`src/rtl/cpu_pkg.sv`:
```
`default_nettype none
// +----------------------------------------------------------------------+
// | Module   : cpu_pkg                                                   |
// | Purpose  : Constants shared by the program loader and CPU fetch path |
// | Revision : 1.0                                                       |
// +----------------------------------------------------------------------+
package cpu_pkg;

    localparam int         INSTR_W   = 16;
    localparam logic [7:0] SYNC_BYTE = 8'hA5;

    localparam int         STATE_W   = 3;
    localparam logic [STATE_W-1:0] ST_IDLE = 3'd0;
    localparam logic [STATE_W-1:0] ST_LEN  = 3'd1;
    localparam logic [STATE_W-1:0] ST_HI   = 3'd2;
    localparam logic [STATE_W-1:0] ST_LO   = 3'd3;
    localparam logic [STATE_W-1:0] ST_CSUM = 3'd4;
    localparam logic [STATE_W-1:0] ST_DONE = 3'd5;
    localparam logic [STATE_W-1:0] ST_ERR  = 3'd6;

endpackage
`default_nettype wire

```
`src/rtl/prog_loader.sv`:
```
`default_nettype none
// +----------------------------------------------------------------------+
// | Module   : prog_loader                                               |
// | Purpose  : Framed byte-stream loader writing 16-bit big-endian words |
// |            into instruction memory; holds the CPU until loaded.      |
// |            Define PROG_LOADER_CSUM_EN to require a trailing XOR      |
// |            checksum byte.                                            |
// | Revision : 1.0                                                       |
// +----------------------------------------------------------------------+
module prog_loader #(
    parameter int         ADDR_W    = 8,
    parameter int         INSTR_W   = cpu_pkg::INSTR_W,
    parameter logic [7:0] SYNC_BYTE = cpu_pkg::SYNC_BYTE
) (
    input  logic               clk,
    input  logic               reset,
    input  logic               in_valid,
    input  logic [7:0]         in_data,
    output logic               in_ready,
    output logic               mem_we,
    output logic [ADDR_W-1:0]  mem_addr,
    output logic [INSTR_W-1:0] mem_wdata,
    output logic               cpu_hold,
    output logic               done,
    output logic               err
);
    import cpu_pkg::*;

    logic [STATE_W-1:0] state_q, state_d;
    logic [7:0]         n_q, n_d;
    logic [ADDR_W-1:0]  word_idx_q, word_idx_d;
    logic [7:0]         hi_q, hi_d;
    logic               mem_we_q, mem_we_d;
    logic [ADDR_W-1:0]  mem_addr_q, mem_addr_d;
    logic [INSTR_W-1:0] mem_wdata_q, mem_wdata_d;
`ifdef PROG_LOADER_CSUM_EN
    logic [7:0]         csum_q, csum_d;
`endif
    logic               accept;
    logic               last_word;

    assign accept    = in_valid && in_ready;
    assign last_word = (word_idx_q == ADDR_W'(n_q - 8'd1));

    always_ff @(posedge clk) begin
        if (reset) begin
            state_q     <= ST_IDLE;
            n_q         <= '0;
            word_idx_q  <= '0;
            hi_q        <= '0;
            mem_we_q    <= 1'b0;
            mem_addr_q  <= '0;
            mem_wdata_q <= '0;
`ifdef PROG_LOADER_CSUM_EN
            csum_q      <= '0;
`endif
        end else begin
            state_q     <= state_d;
            n_q         <= n_d;
            word_idx_q  <= word_idx_d;
            hi_q        <= hi_d;
            mem_we_q    <= mem_we_d;
            mem_addr_q  <= mem_addr_d;
            mem_wdata_q <= mem_wdata_d;
`ifdef PROG_LOADER_CSUM_EN
            csum_q      <= csum_d;
`endif
        end
    end

    always_comb begin
        state_d     = state_q;
        n_d         = n_q;
        word_idx_d  = word_idx_q;
        hi_d        = hi_q;
        mem_we_d    = 1'b0;
        mem_addr_d  = mem_addr_q;
        mem_wdata_d = mem_wdata_q;
`ifdef PROG_LOADER_CSUM_EN
        csum_d      = csum_q;
`endif
        if (accept) begin
            case (state_q)
                ST_IDLE: begin
                    if (in_data == SYNC_BYTE) state_d = ST_LEN;
                end
                ST_LEN: begin
                    n_d        = in_data;
                    word_idx_d = '0;
`ifdef PROG_LOADER_CSUM_EN
                    csum_d     = '0;
`endif
                    state_d    = (in_data == 8'd0) ? ST_ERR : ST_HI;
                end
                ST_HI: begin
                    hi_d    = in_data;
`ifdef PROG_LOADER_CSUM_EN
                    csum_d  = csum_q ^ in_data;
`endif
                    state_d = ST_LO;
                end
                ST_LO: begin
                    mem_we_d    = 1'b1;
                    mem_addr_d  = word_idx_q;
                    mem_wdata_d = INSTR_W'({hi_q, in_data});
                    word_idx_d  = word_idx_q + 1'b1;
`ifdef PROG_LOADER_CSUM_EN
                    csum_d      = csum_q ^ in_data;
                    state_d     = last_word ? ST_CSUM : ST_HI;
`else
                    state_d     = last_word ? ST_DONE : ST_HI;
`endif
                end
`ifdef PROG_LOADER_CSUM_EN
                ST_CSUM: begin
                    state_d = (in_data == csum_q) ? ST_DONE : ST_ERR;
                end
`endif
                default: state_d = state_q;
            endcase
        end
    end

    // Status outputs decode straight from state so they move on the accepting edge.
    always_comb begin
        in_ready = 1'b0;
        done     = 1'b0;
        err      = 1'b0;
        cpu_hold = 1'b1;
        case (state_q)
            ST_IDLE, ST_LEN, ST_HI, ST_LO, ST_CSUM: in_ready = 1'b1;
            ST_DONE: begin
                done     = 1'b1;
                cpu_hold = 1'b0;
            end
            ST_ERR:  err = 1'b1;
            default: in_ready = 1'b0;
        endcase
    end

    assign mem_we    = mem_we_q;
    assign mem_addr  = mem_addr_q;
    assign mem_wdata = mem_wdata_q;

endmodule
`default_nettype wire

```
`config.mk`:
```
export PLATFORM = ihp-sg13g2
export DESIGN_NAME = prog_loader
export DESIGN_NICKNAME = d
export VERILOG_FILES = /design/src/rtl/cpu_pkg.sv /design/src/rtl/prog_loader.sv
export SDC_FILE = /design/constraint.sdc
export NUM_CORES = 1
export LEC_CHECK = 0
export BUFFER_PORTS_ARGS = -buffer_cell sg13g2_buf_2
export CORE_UTILIZATION = 61
export CTS_CLUSTER_SIZE = 5
export DETAILED_ROUTE_END_ITERATION = 16
export PLACE_DENSITY = 0.87
export SKIP_CTS_REPAIR_TIMING = 1
export SLEW_MARGIN = 15
export SYNTH_ARGS = -nofsm -noshare
export SYNTH_HDL_FRONTEND = slang
export SYNTH_SLANG_ARGS = --single-unit
```
`constraint.sdc`:
```
create_clock -name clk -period 3.25 [get_ports clk]
set_input_delay 0 -clock clk [delete_from_list [all_inputs] [get_ports clk]]
set_output_delay 0 -clock clk [all_outputs]
set_load 0.05 [all_outputs]
```
==> results of run 1 <==
[cells by family after synthesis]
family                 after synthesis  share of synthesized area (%)
flip-flops                          52                           54.2
buffers and inverters               20                           3.74
AO/OA/AOI/OAI                       60                           11.8
multiplexers                         2                          0.772
AND/OR/NAND/NOR                    142                           25.7
other                                1                          0.154
XOR/XNOR                            12                           3.70
[area by class of cell]
cell class / instances / area (µm²)
tie: 52 / 377
clock inverter: 4 / 21.8
clock buffer: 9 / 131
timing repair buffer: 64 / 626
inverter: 6 / 32.7
multi-input combinational: 216 / 1970
fill: 321 / 1560
sequential: 52 / 2550
[layer usage]
metal,vias to the layer above,share of wire (%)
Metal1,1183,-
Metal2,1015,54
Metal3,65,42
Metal4,2,3.2
Metal5,-,0.045
[where the power goes]
part	switching [mW]	internal (mW)
registers	0.0000985	0.862
clock network	0.136	0.106
logic	0.0214	0.0112
total	0.157	0.979
[worst min-delay path by stage]
| stage | from | end | slack (ns) |
|---|---|---|---|
| final | in_valid | state_q[2] | 0.11 |
| after global routing | in_valid | state_q[2] | 0.14 |
| after CTS | reset | mem_wdata[6] | -0.07 |
| after detailed placement | reset | mem_wdata[6] | 0.18 |
| after global placement | reset | hi_q[2] | 0.18 |
| after floorplan | in_data[5] | mem_wdata[5] | 0.10 |
[worst max-delay path: cells and delay by family, from the launching register on]
family	cells	cell delay [ns]
compound gates	1	0.08
flops	1	0.21
simple gates	3	0.46
buf+inv	4	0.91
[through the flow]
stage / cells / utilization, % / area [µm²] / setup WS [ns]
finish: 403 / 78.6 / 5710 / 1.48
detailed placement: 380 / 74.2 / 5390 / 1.67
floorplan: 340 / - / 5070 / 2.20
CTS: 393 / 76.3 / 5540 / 1.64
global route: 403 / 78.6 / 5710 / 1.35
global placement: 380 / 74.2 / 5390 / 1.84
[Yosys cell counts (2+ instances only)]
cell type  count
a21oi_1       47
nand3_1        3
nor2_2         2
and4_1         2
or4_1          3
xor2_1         6
nor2_1        10
mux2_1         2
buf_2          5
nor2b_1        3
nor4_2         2
nand2_1       88
and2_1         9
o21ai_1       10
nand3b_1       2
nor3_1         5
buf_8          2
nand2_2        3
nor4_1         5
inv_1          6
dfrbpq_1      52
buf_1          7
xnor2_1        6
[registers in the layout (all words and copies together) (netlist names)]
| name | cells |
|---|---|
| word_idx_q | 8 |
| state_q | 3 |
| mem_we | 1 |
| mem_wdata | 16 |
| hi_q | 8 |
| mem_addr | 8 |
| n_q | 8 |
[cells in the final DEF, fill, tap and decap left out, types with 2 or more instances in the layout]
cell	netlist	routed
nand2_1	88	88
dfrbpq_1	52	52
tiehi	1	52
a21oi_1	47	47
buf_2	5	39
buf_1	7	15
inv_1	6	10
o21ai_1	10	10
nor2_1	10	10
dlygate4sd3_1	0	10
and2_1	9	9
buf_4	0	9
xnor2_1	6	6
xor2_1	6	6
nor3_1	5	5
nor4_1	5	5
nor2b_1	3	3
nand2_2	3	3
or4_1	3	3
nand3_1	3	3
nor2_2	2	2
nand3b_1	2	2
mux2_1	2	2
nor4_2	2	2
and4_1	2	2
==> impl_metrics.py, run 1 <==
metrics = {
    "routing": {
        "wl_metal3_um": 3750,
        "vias_per_cell": 5.62,
        "drt_iter0_drc": 219,
        "drc": 0,
        "drt-metal2-wl_um": 4820,
        "avgRoutedWirePerCell_um": 22.0,
        "dr_total_vias": 2265,
        "routed_wl_um": 8860,
        "postRouteAntennaNets": 0,
        "wl_metal4_um": 286,
        "drtPass1Iterations": 4,
    },
    "sta": {
        "setup_tns_ns": 0,
        "hold_ws_ns": 0.112,
        "worst_pin_slew_ns": 0.269,
        "finalHoldViolCount": 0,
        "post-route-min-period_ns": 1.77,
        "drv_fanout": 0,
        "finalSetupViolCount": 0,
        "post-route-period-util_pct": 54.6,
        "fin_worst_skew_ns": 0.00610,
        "relSlewSlack_pct": 89.3,
        "rsz0062_at_grt": "false",
        "maxClockFrequency_mhz": 564,
        "drv_slew": 0,
    },
    "status": {
        "status": "finished, final reports clean",
    },
    "finish": {
        "drive_gt1_share_pct": 14.1,
        "antenna_cells": 0,
        "nets": 412,
        "syn2layout_area_growth_pct": 21.4,
    },
    "yosys": {
        "synth_top_area_cell": "dfrbpq_1",
        "syn_area_per_cell_um2": 16.3,
        "seq_area_frac_synth_pct": 54.2,
        "ys.flop_type": "dfrbpq_1",
        "synth_warnings": 1,
        "yosys.cell_types.count": 32,
        "post-synth-top-area-fraction_pct": 54.2,
        "netlist_area_um2": 4700,
        "synthCells": 289,
        "synthTopCellsByArea": "dfrbpq_1 (54%), nand2_1 (14%), a21oi_1 (9.1%), o21ai_1 (1.9%), xnor2_1 (1.9%)",
        "yosys_register_bits": 52,
    },
    "min_path": {
        "worstHoldPathType": "in2reg",
        "hold-path-cell-count": 5,
    },
    "critical_path": {
        "crit_path_frequent_cell": "buf_1",
        "slowest_stage": "dlygate4sd3_1",
        "reg2regPathDepth": 8,
        "crit_chain": "buf_1 > nand2b_1 > nor2_2 > buf_1 > buf_1 > nand2_1 > a21oi_1 > dlygate4sd3_1",
        "ff2ff_setup_slack_ns": 1.48,
        "r2r_start": "state_q[2]",
        "cp_slowest_stage_delay_ns": 0.39,
        "crit_path_end_kind": "register",
        "start_kind": "register",
        "crit_arrival_ns": 1.89,
        "critPathMaxFanout": 7,
        "r2r-end": "mem_wdata[6]",
        "critPathCapture": "mem_wdata[6]",
        "crit_type": "reg2reg",
        "worstPathRequired_ns": 3.36,
        "cp-startpoint": "state_q[2]",
    },
    "global_routing": {
        "antenna_found_initial": 0,
        "first_global_vias": 2225,
        "grt_max_degree": 9,
        "globalRoutemetal4Util_pct": 0.123,
        "grt.overflow.total": 0,
        "grt_util_metal2_pct": 21.2,
        "grt_pass1_wl_um": 14000,
        "grt.total_usage_pct": 8.08,
        "grt_use_metal3_pct": 12.2,
        "grt_busiest_layer": "Metal2",
    },
    "run": {
        "maxCapViolCount": 0,
    },
    "floorplanning": {
        "die_area_um2": 15100,
        "die_x_um": 123,
        "initial_utilization_pct": 64.7,
        "ios": 40,
        "core-area_um2": 7260,
        "die-height_um": 123,
        "num_rows": 22,
        "taps": 0,
    },
    "clocking": {
        "h-tree-depth": 3,
        "insertion_delay_ns": 0.23,
        "root_buffer": "buf_4",
        "clk_pin_slew_ns": 0.05,
        "cts.sinks": 52,
        "clockBufferDepth": 2,
        "cts-buffers-inserted": 9,
        "cts_tree": "done",
    },
    "placement": {
        "place_congestion": 0.498,
        "dp_hpwl_um": 6690,
        "io_buffers": 39,
    },
    "power_and_ir_drop": {
        "ir_drop_mv": 2.46,
        "total_leakage_power_nw": 121,
        "power_density_nw_per_um2": 199,
        "total_power_mw": 1.14,
    },
}
No activity file was read; power rests on OpenSTA's default activity.
==> run 2: changes to the inputs <==
- CORE_UTILIZATION: 61 -> 57
- PLACE_DENSITY: 0.87 -> 0.82
- clock period: 3.25 -> 1.8 ns (I/O delays scaled with it)
==> run 2 against run 1 <==
Against the previous run: largest power group unchanged; largest cell class unchanged; flip-flop and latch count is the same; hold slack lost 0.0071 ns; clock skew grew 0.00083 ns; non-clock buffer count is the same; global-route usage shrank 0.46 points; core utilization shrank 5.8 points; sequential power grew 81%; die area grew 5.0%.
==> impl_metrics.py, run 2 (synthesis gave the netlist of run 1 again) <==
metrics = {
    "status": {
        "status": "finished, final reports clean",
    },
    "finish": {
        "syn2layout_area_growth_pct": 21.4,
        "final_common_cell": "nand2_1",
        "antenna_cells": 0,
        "mostFrequentLayoutCells": "nand2_1 (88), dfrbpq_1 (52), tiehi (52)",
        "fin_cells": 403,
        "n_fill_cell": 396,
        "drive_gt1_share_pct": 14.1,
        "nets": 412,
        "largest_register_ffs": 16,
        "regArea_um2": 2550,
        "multi_input_area_um2": 1970,
    },
    "critical_path": {
        "crit_path_end_kind": "register",
        "cp_slowest_stage_delay_ns": 0.38,
        "crit_path_frequent_cell": "buf_1",
        "start_kind": "register",
        "reg2regPathDepth": 7,
        "worstPathRequired_ns": 1.91,
        "cp.depth": 7,
        "cp_num_buf_inv": 3,
        "critical-path-top-delay-family": "buffers and inverters",
        "crit_chain": "buf_1 > nand2_2 > nor2_2 > buf_1 > nand2_1 > a21oi_1 > dlygate4sd3_1",
        "crit_type": "reg2reg",
        "critPathMaxFanout": 7,
        "crit_arrival_ns": 1.63,
        "slowest_stage": "dlygate4sd3_1",
    },
    "sta": {
        "finalHoldViolCount": 0,
        "maxClockFrequency_mhz": 658,
        "rsz0062_at_grt": "false",
        "fin_ws_ns": 0.281,
        "fin_worst_skew_ns": 0.00693,
        "worst_pin_slew_ns": 0.287,
        "finalSetupViolCount": 0,
        "relSlewSlack_pct": 88.6,
        "drv_slew": 0,
        "setup_tns_ns": 0,
        "drv_fanout": 0,
        "post-route-min-period_ns": 1.52,
        "post-route-period-util_pct": 84.4,
        "hold_ws_ns": 0.105,
    },
    "global_routing": {
        "grt_pass1_wl_um": 13300,
        "grt_max_degree": 9,
        "grt.total_usage_pct": 7.62,
        "grt.overflow.total": 0,
        "first_global_vias": 2171,
        "antenna_found_initial": 0,
    },
    "routing": {
        "avgRoutedWirePerCell_um": 21.8,
        "wl_metal3_um": 3620,
        "dr_total_vias": 2218,
        "routed_wl_um": 8780,
        "drtPass1Iterations": 4,
        "drc": 0,
        "vias_per_cell": 5.50,
        "postRouteAntennaNets": 0,
        "drt_iter0_drc": 138,
        "drt-metal2-wl_um": 4760,
        "wl_metal4_um": 410,
    },
    "clocking": {
        "cts-buffers-inserted": 9,
        "clockBufferDepth": 2,
        "insertion_delay_ns": 0.23,
        "cts.sinks": 52,
        "root_buffer": "buf_4",
        "cts_tree": "done",
        "clk_pin_slew_ns": 0.05,
        "h-tree-depth": 3,
    },
    "min_path": {
        "worstHoldPathType": "in2reg",
        "hold-path-cell-count": 5,
    },
    "run": {
        "maxCapViolCount": 0,
    },
    "power_and_ir_drop": {
        "total_leakage_power_nw": 152,
        "ir_drop_mv": 4.62,
        "pwr-share-seq_pct": 75.7,
        "switchingPower_mw": 0.288,
        "intPower_mw": 1.77,
        "clkPwrFrac_pct": 21.4,
        "combPwrFrac_pct": 2.9,
        "swShare_pct": 14.0,
        "power_density_nw_per_um2": 360,
    },
    "floorplanning": {
        "taps": 0,
        "die_x_um": 126,
        "ios": 40,
        "initial_utilization_pct": 59.9,
        "num_rows": 23,
        "die-height_um": 126,
        "core-area_um2": 7850,
        "die_area_um2": 15800,
    },
    "placement": {
        "dpl_worst_slack_ns": 0.610,
        "dp.cells": 380,
        "dp_hpwl_um": 6640,
        "place_congestion": 0.480,
        "io_buffers": 39,
    },
}
[run 2: tightest hold or removal path, delay by kind of cell]
kind | cells | cell delay (ns)
compound gates | 4 | 0.23
buf+inv | 1 | 0.08
[run 2: path summary, 6_finish.rpt]
| path | start | to | slack, ns |
|---|---|---|---|
| setup reg to reg | state_q[0] | mem_wdata[7] | 0.28 |
| hold reg to reg | hi_q[1] | mem_wdata[9] | 0.30 |
| setup / recovery | state_q[0] | mem_wdata[7] | 0.28 |
| hold / removal | in_valid | state_q[2] | 0.11 |
[run 2: stage by stage]
stage               power, mW  utilization, %  cell area [µm²]
global placement         1.62            68.7             5390
CTS                      2.05            70.7             5540
finish                   2.06            72.8             5710
global route             2.11            72.8             5710
detailed placement       1.62            68.7             5390
floorplan                1.60               -             5070
[run 2: layer usage]
metal,track usage [%],up-vias,share of wire [%]
Metal1,-,1179,-
Metal3,11.0,62,41
Metal5,0,-,0
Metal4,0.151,0,4.7
Metal2,20.6,977,54
[run 2: area by class of cell]
| class | count | share of cell area (%) |
|---|---|---|
| multi-input cells | 216 | 34.6 |
| tie cells | 52 | 6.61 |
| repair buffers | 64 | 11.0 |
| flip-flops and latches | 52 | 44.6 |
| clock buffers | 9 | 2.29 |
| clock inverters | 4 | 0.381 |
| inverters | 6 | 0.572 |
[run 2: power groups by stage]
stage | Combinational (mW) | Clock, mW | Sequential [mW]
2_1_floorplan | 0.0240 | 0 | 1.58
3_3_place_gp | 0.0433 | 0 | 1.58
3_5_place_dp | 0.0439 | 0 | 1.58
4_1_cts | 0.0439 | 0.451 | 1.56
5_1_grt | 0.0655 | 0.490 | 1.55
6_report | 0.0589 | 0.441 | 1.56
==> run 3: changes to the inputs <==
- clock period: 1.8 -> 1.6 ns (I/O delays scaled with it)
==> run 3 against run 2 <==
Against the previous run: power increased by 13%; fmax up 22%; clock power rose by 14%; count of clock-buffer cells in the layout stayed put; combinational power grew 12%; routed wire length grew 2.0%.
==> impl_metrics.py, run 3 (synthesis gave the netlist of run 1 again) <==
metrics = {
    "global_routing": {
        "globalRoutemetal4Util_pct": 0,
        "grt_busiest_layer": "Metal2",
        "grt_max_degree": 9,
        "first_global_vias": 2266,
        "antenna_found_initial": 0,
        "grt_util_metal2_pct": 20.4,
        "grt.overflow.total": 0,
        "grt_use_metal3_pct": 12.1,
        "grt.total_usage_pct": 7.86,
        "grt_pass1_wl_um": 13900,
    },
    "power_and_ir_drop": {
        "pwr-share-seq_pct": 75.5,
        "total_leakage_power_nw": 156,
        "intPower_mw": 1.99,
        "swShare_pct": 14.3,
        "total_power_mw": 2.32,
        "switchingPower_mw": 0.331,
        "clkPwrFrac_pct": 21.7,
        "ir_drop_mv": 4.61,
        "combPwrFrac_pct": 2.9,
        "power_density_nw_per_um2": 407,
    },
    "critical_path": {
        "reg2regPathDepth": 6,
        "crit_path_end_kind": "register",
        "r2r_start": "state_q[0]",
        "cp_num_buf_inv": 1,
        "crit_chain": "buf_1 > nand3b_1 > nor4_2 > nand3_1 > xor2_1 > nor2_2",
        "start_kind": "register",
        "cp_slowest_stage_delay_ns": 0.24,
        "r2r-end": "word_idx_q[7]",
        "critPathMaxFanout": 5,
        "slowest_stage": "dfrbpq_1",
        "critical-path-top-delay-family": "simple AND/OR/NAND/NOR gates",
        "worstPathRequired_ns": 1.72,
        "crit_arrival_ns": 1.37,
        "ff2ff_setup_slack_ns": 0.35,
        "crit_type": "reg2reg",
    },
    "sta": {
        "drv_fanout": 0,
        "maxClockFrequency_mhz": 801,
        "relSlewSlack_pct": 89.9,
        "drv_slew": 0,
        "rsz0062_at_grt": "false",
        "setup_tns_ns": 0,
        "post-route-min-period_ns": 1.25,
        "finalHoldViolCount": 0,
        "post-route-period-util_pct": 78.1,
        "hold_ws_ns": 0.122,
        "worst_pin_slew_ns": 0.253,
        "finalSetupViolCount": 0,
        "fin_worst_skew_ns": 0.00857,
    },
    "min_path": {
        "holdCritStartpoint": "in_valid",
        "hold-path-cell-count": 5,
        "holdPathEnd": "word_idx_q[0]",
        "worstHoldPathType": "in2reg",
    },
    "status": {
        "status": "finished, final reports clean",
    },
    "routing": {
        "vias_per_cell": 5.64,
        "wl_metal3_um": 3890,
        "avgRoutedWirePerCell_um": 22.2,
        "drt-metal2-wl_um": 4710,
        "drc": 0,
        "routed_wl_um": 8960,
        "postRouteAntennaNets": 0,
        "dr_total_vias": 2271,
        "wl_metal4_um": 350,
        "drt_iter0_drc": 114,
        "drtPass1Iterations": 5,
    },
    "finish": {
        "nets": 412,
        "drive_gt1_share_pct": 14.1,
        "largest_register_ffs": 16,
        "final_common_cell": "nand2_1",
        "antenna_cells": 0,
        "mostFrequentLayoutCells": "nand2_1 (88), dfrbpq_1 (52), tiehi (52)",
        "fin_cells": 403,
        "syn2layout_area_growth_pct": 21.2,
    },
    "floorplanning": {
        "die_area_um2": 15800,
        "core-area_um2": 7850,
        "ios": 40,
        "initial_utilization_pct": 59.9,
        "taps": 0,
        "die-height_um": 126,
        "die_x_um": 126,
        "num_rows": 23,
    },
    "clocking": {
        "root_buffer": "buf_4",
        "cts_tree": "done",
        "clk_pin_slew_ns": 0.06,
        "h-tree-depth": 3,
        "cts-buffers-inserted": 9,
        "insertion_delay_ns": 0.24,
        "clockBufferDepth": 2,
        "cts.sinks": 52,
    },
    "placement": {
        "dp.cells": 381,
        "dp_hpwl_um": 6740,
        "place_congestion": 0.482,
        "io_buffers": 39,
    },
    "run": {
        "maxCapViolCount": 0,
    },
}
## run 3: changes by cell type in the layout (fill, tap and decap cells not counted), sizes merged
| cell | before | now |
|---|---|---|
| buf | 63 | 64 |
| dlygate4sd3 | 10 | 9 |
## run 3: power groups by stage
stage	combinational, mW	sequential (mW)	clock (mW)
final	0.0662	1.75	0.503
after global routing	0.0731	1.75	0.564
after CTS	0.0492	1.75	0.515
after detailed placement	0.0490	1.78	0
after global placement	0.0485	1.78	0
after floorplan	0.0270	1.78	0
## run 3: worst max path at each step
stage / from / endpoint / slack [ns] / depth (start not counted)
2_1_floorplan: word_idx_q[3] / state_q[0] / 0.55 / 5
3_3_place_gp: state_q[0] / word_idx_q[7] / 0.43 / 6
3_5_place_dp: state_q[0] / word_idx_q[7] / 0.39 / 6
4_1_cts: state_q[0] / word_idx_q[7] / 0.37 / 6
5_1_grt: state_q[0] / word_idx_q[7] / 0.26 / 6
6_report: state_q[0] / word_idx_q[7] / 0.35 / 6
## run 3: metrics by stage
| step | util, % | instance area, µm² | worst slack (ns) |
|---|---|---|---|
| 6_report | 72.6 | 5700 | 0.351 |
| 5_1_grt | 72.6 | 5700 | 0.259 |
| 4_1_cts | 70.8 | 5550 | 0.370 |
| 3_5_place_dp | 68.8 | 5400 | 0.389 |
| 3_3_place_gp | 68.8 | 5400 | 0.432 |
| 2_1_floorplan | - | 5070 | 0.553 |
## run 3: final cells by class
type / count / area, µm²
multi-input cells: 216 / 1970
clock buffers: 9 / 131
inverters: 6 / 32.7
tie cells: 52 / 377
flip-flops and latches: 52 / 2550
repair buffers: 64 / 617
clock inverters: 4 / 21.8
fillers: 386 / 2150
## run 3: worst register-to-register path, delay by kind of cell, from the launching register on
kind	cells	stage delay (ns)
xor+xnor	1	0.13
simple gates	4	0.63
flops	1	0.24
buf+inv	1	0.14
## run 3: per-layer routing
| metal | vias up | part of all wire [%] |
|---|---|---|
| Metal5 | - | 0.045 |
| Metal1 | 1181 | - |
| Metal2 | 1014 | 53 |
| Metal3 | 74 | 43 |
| Metal4 | 2 | 3.9 |
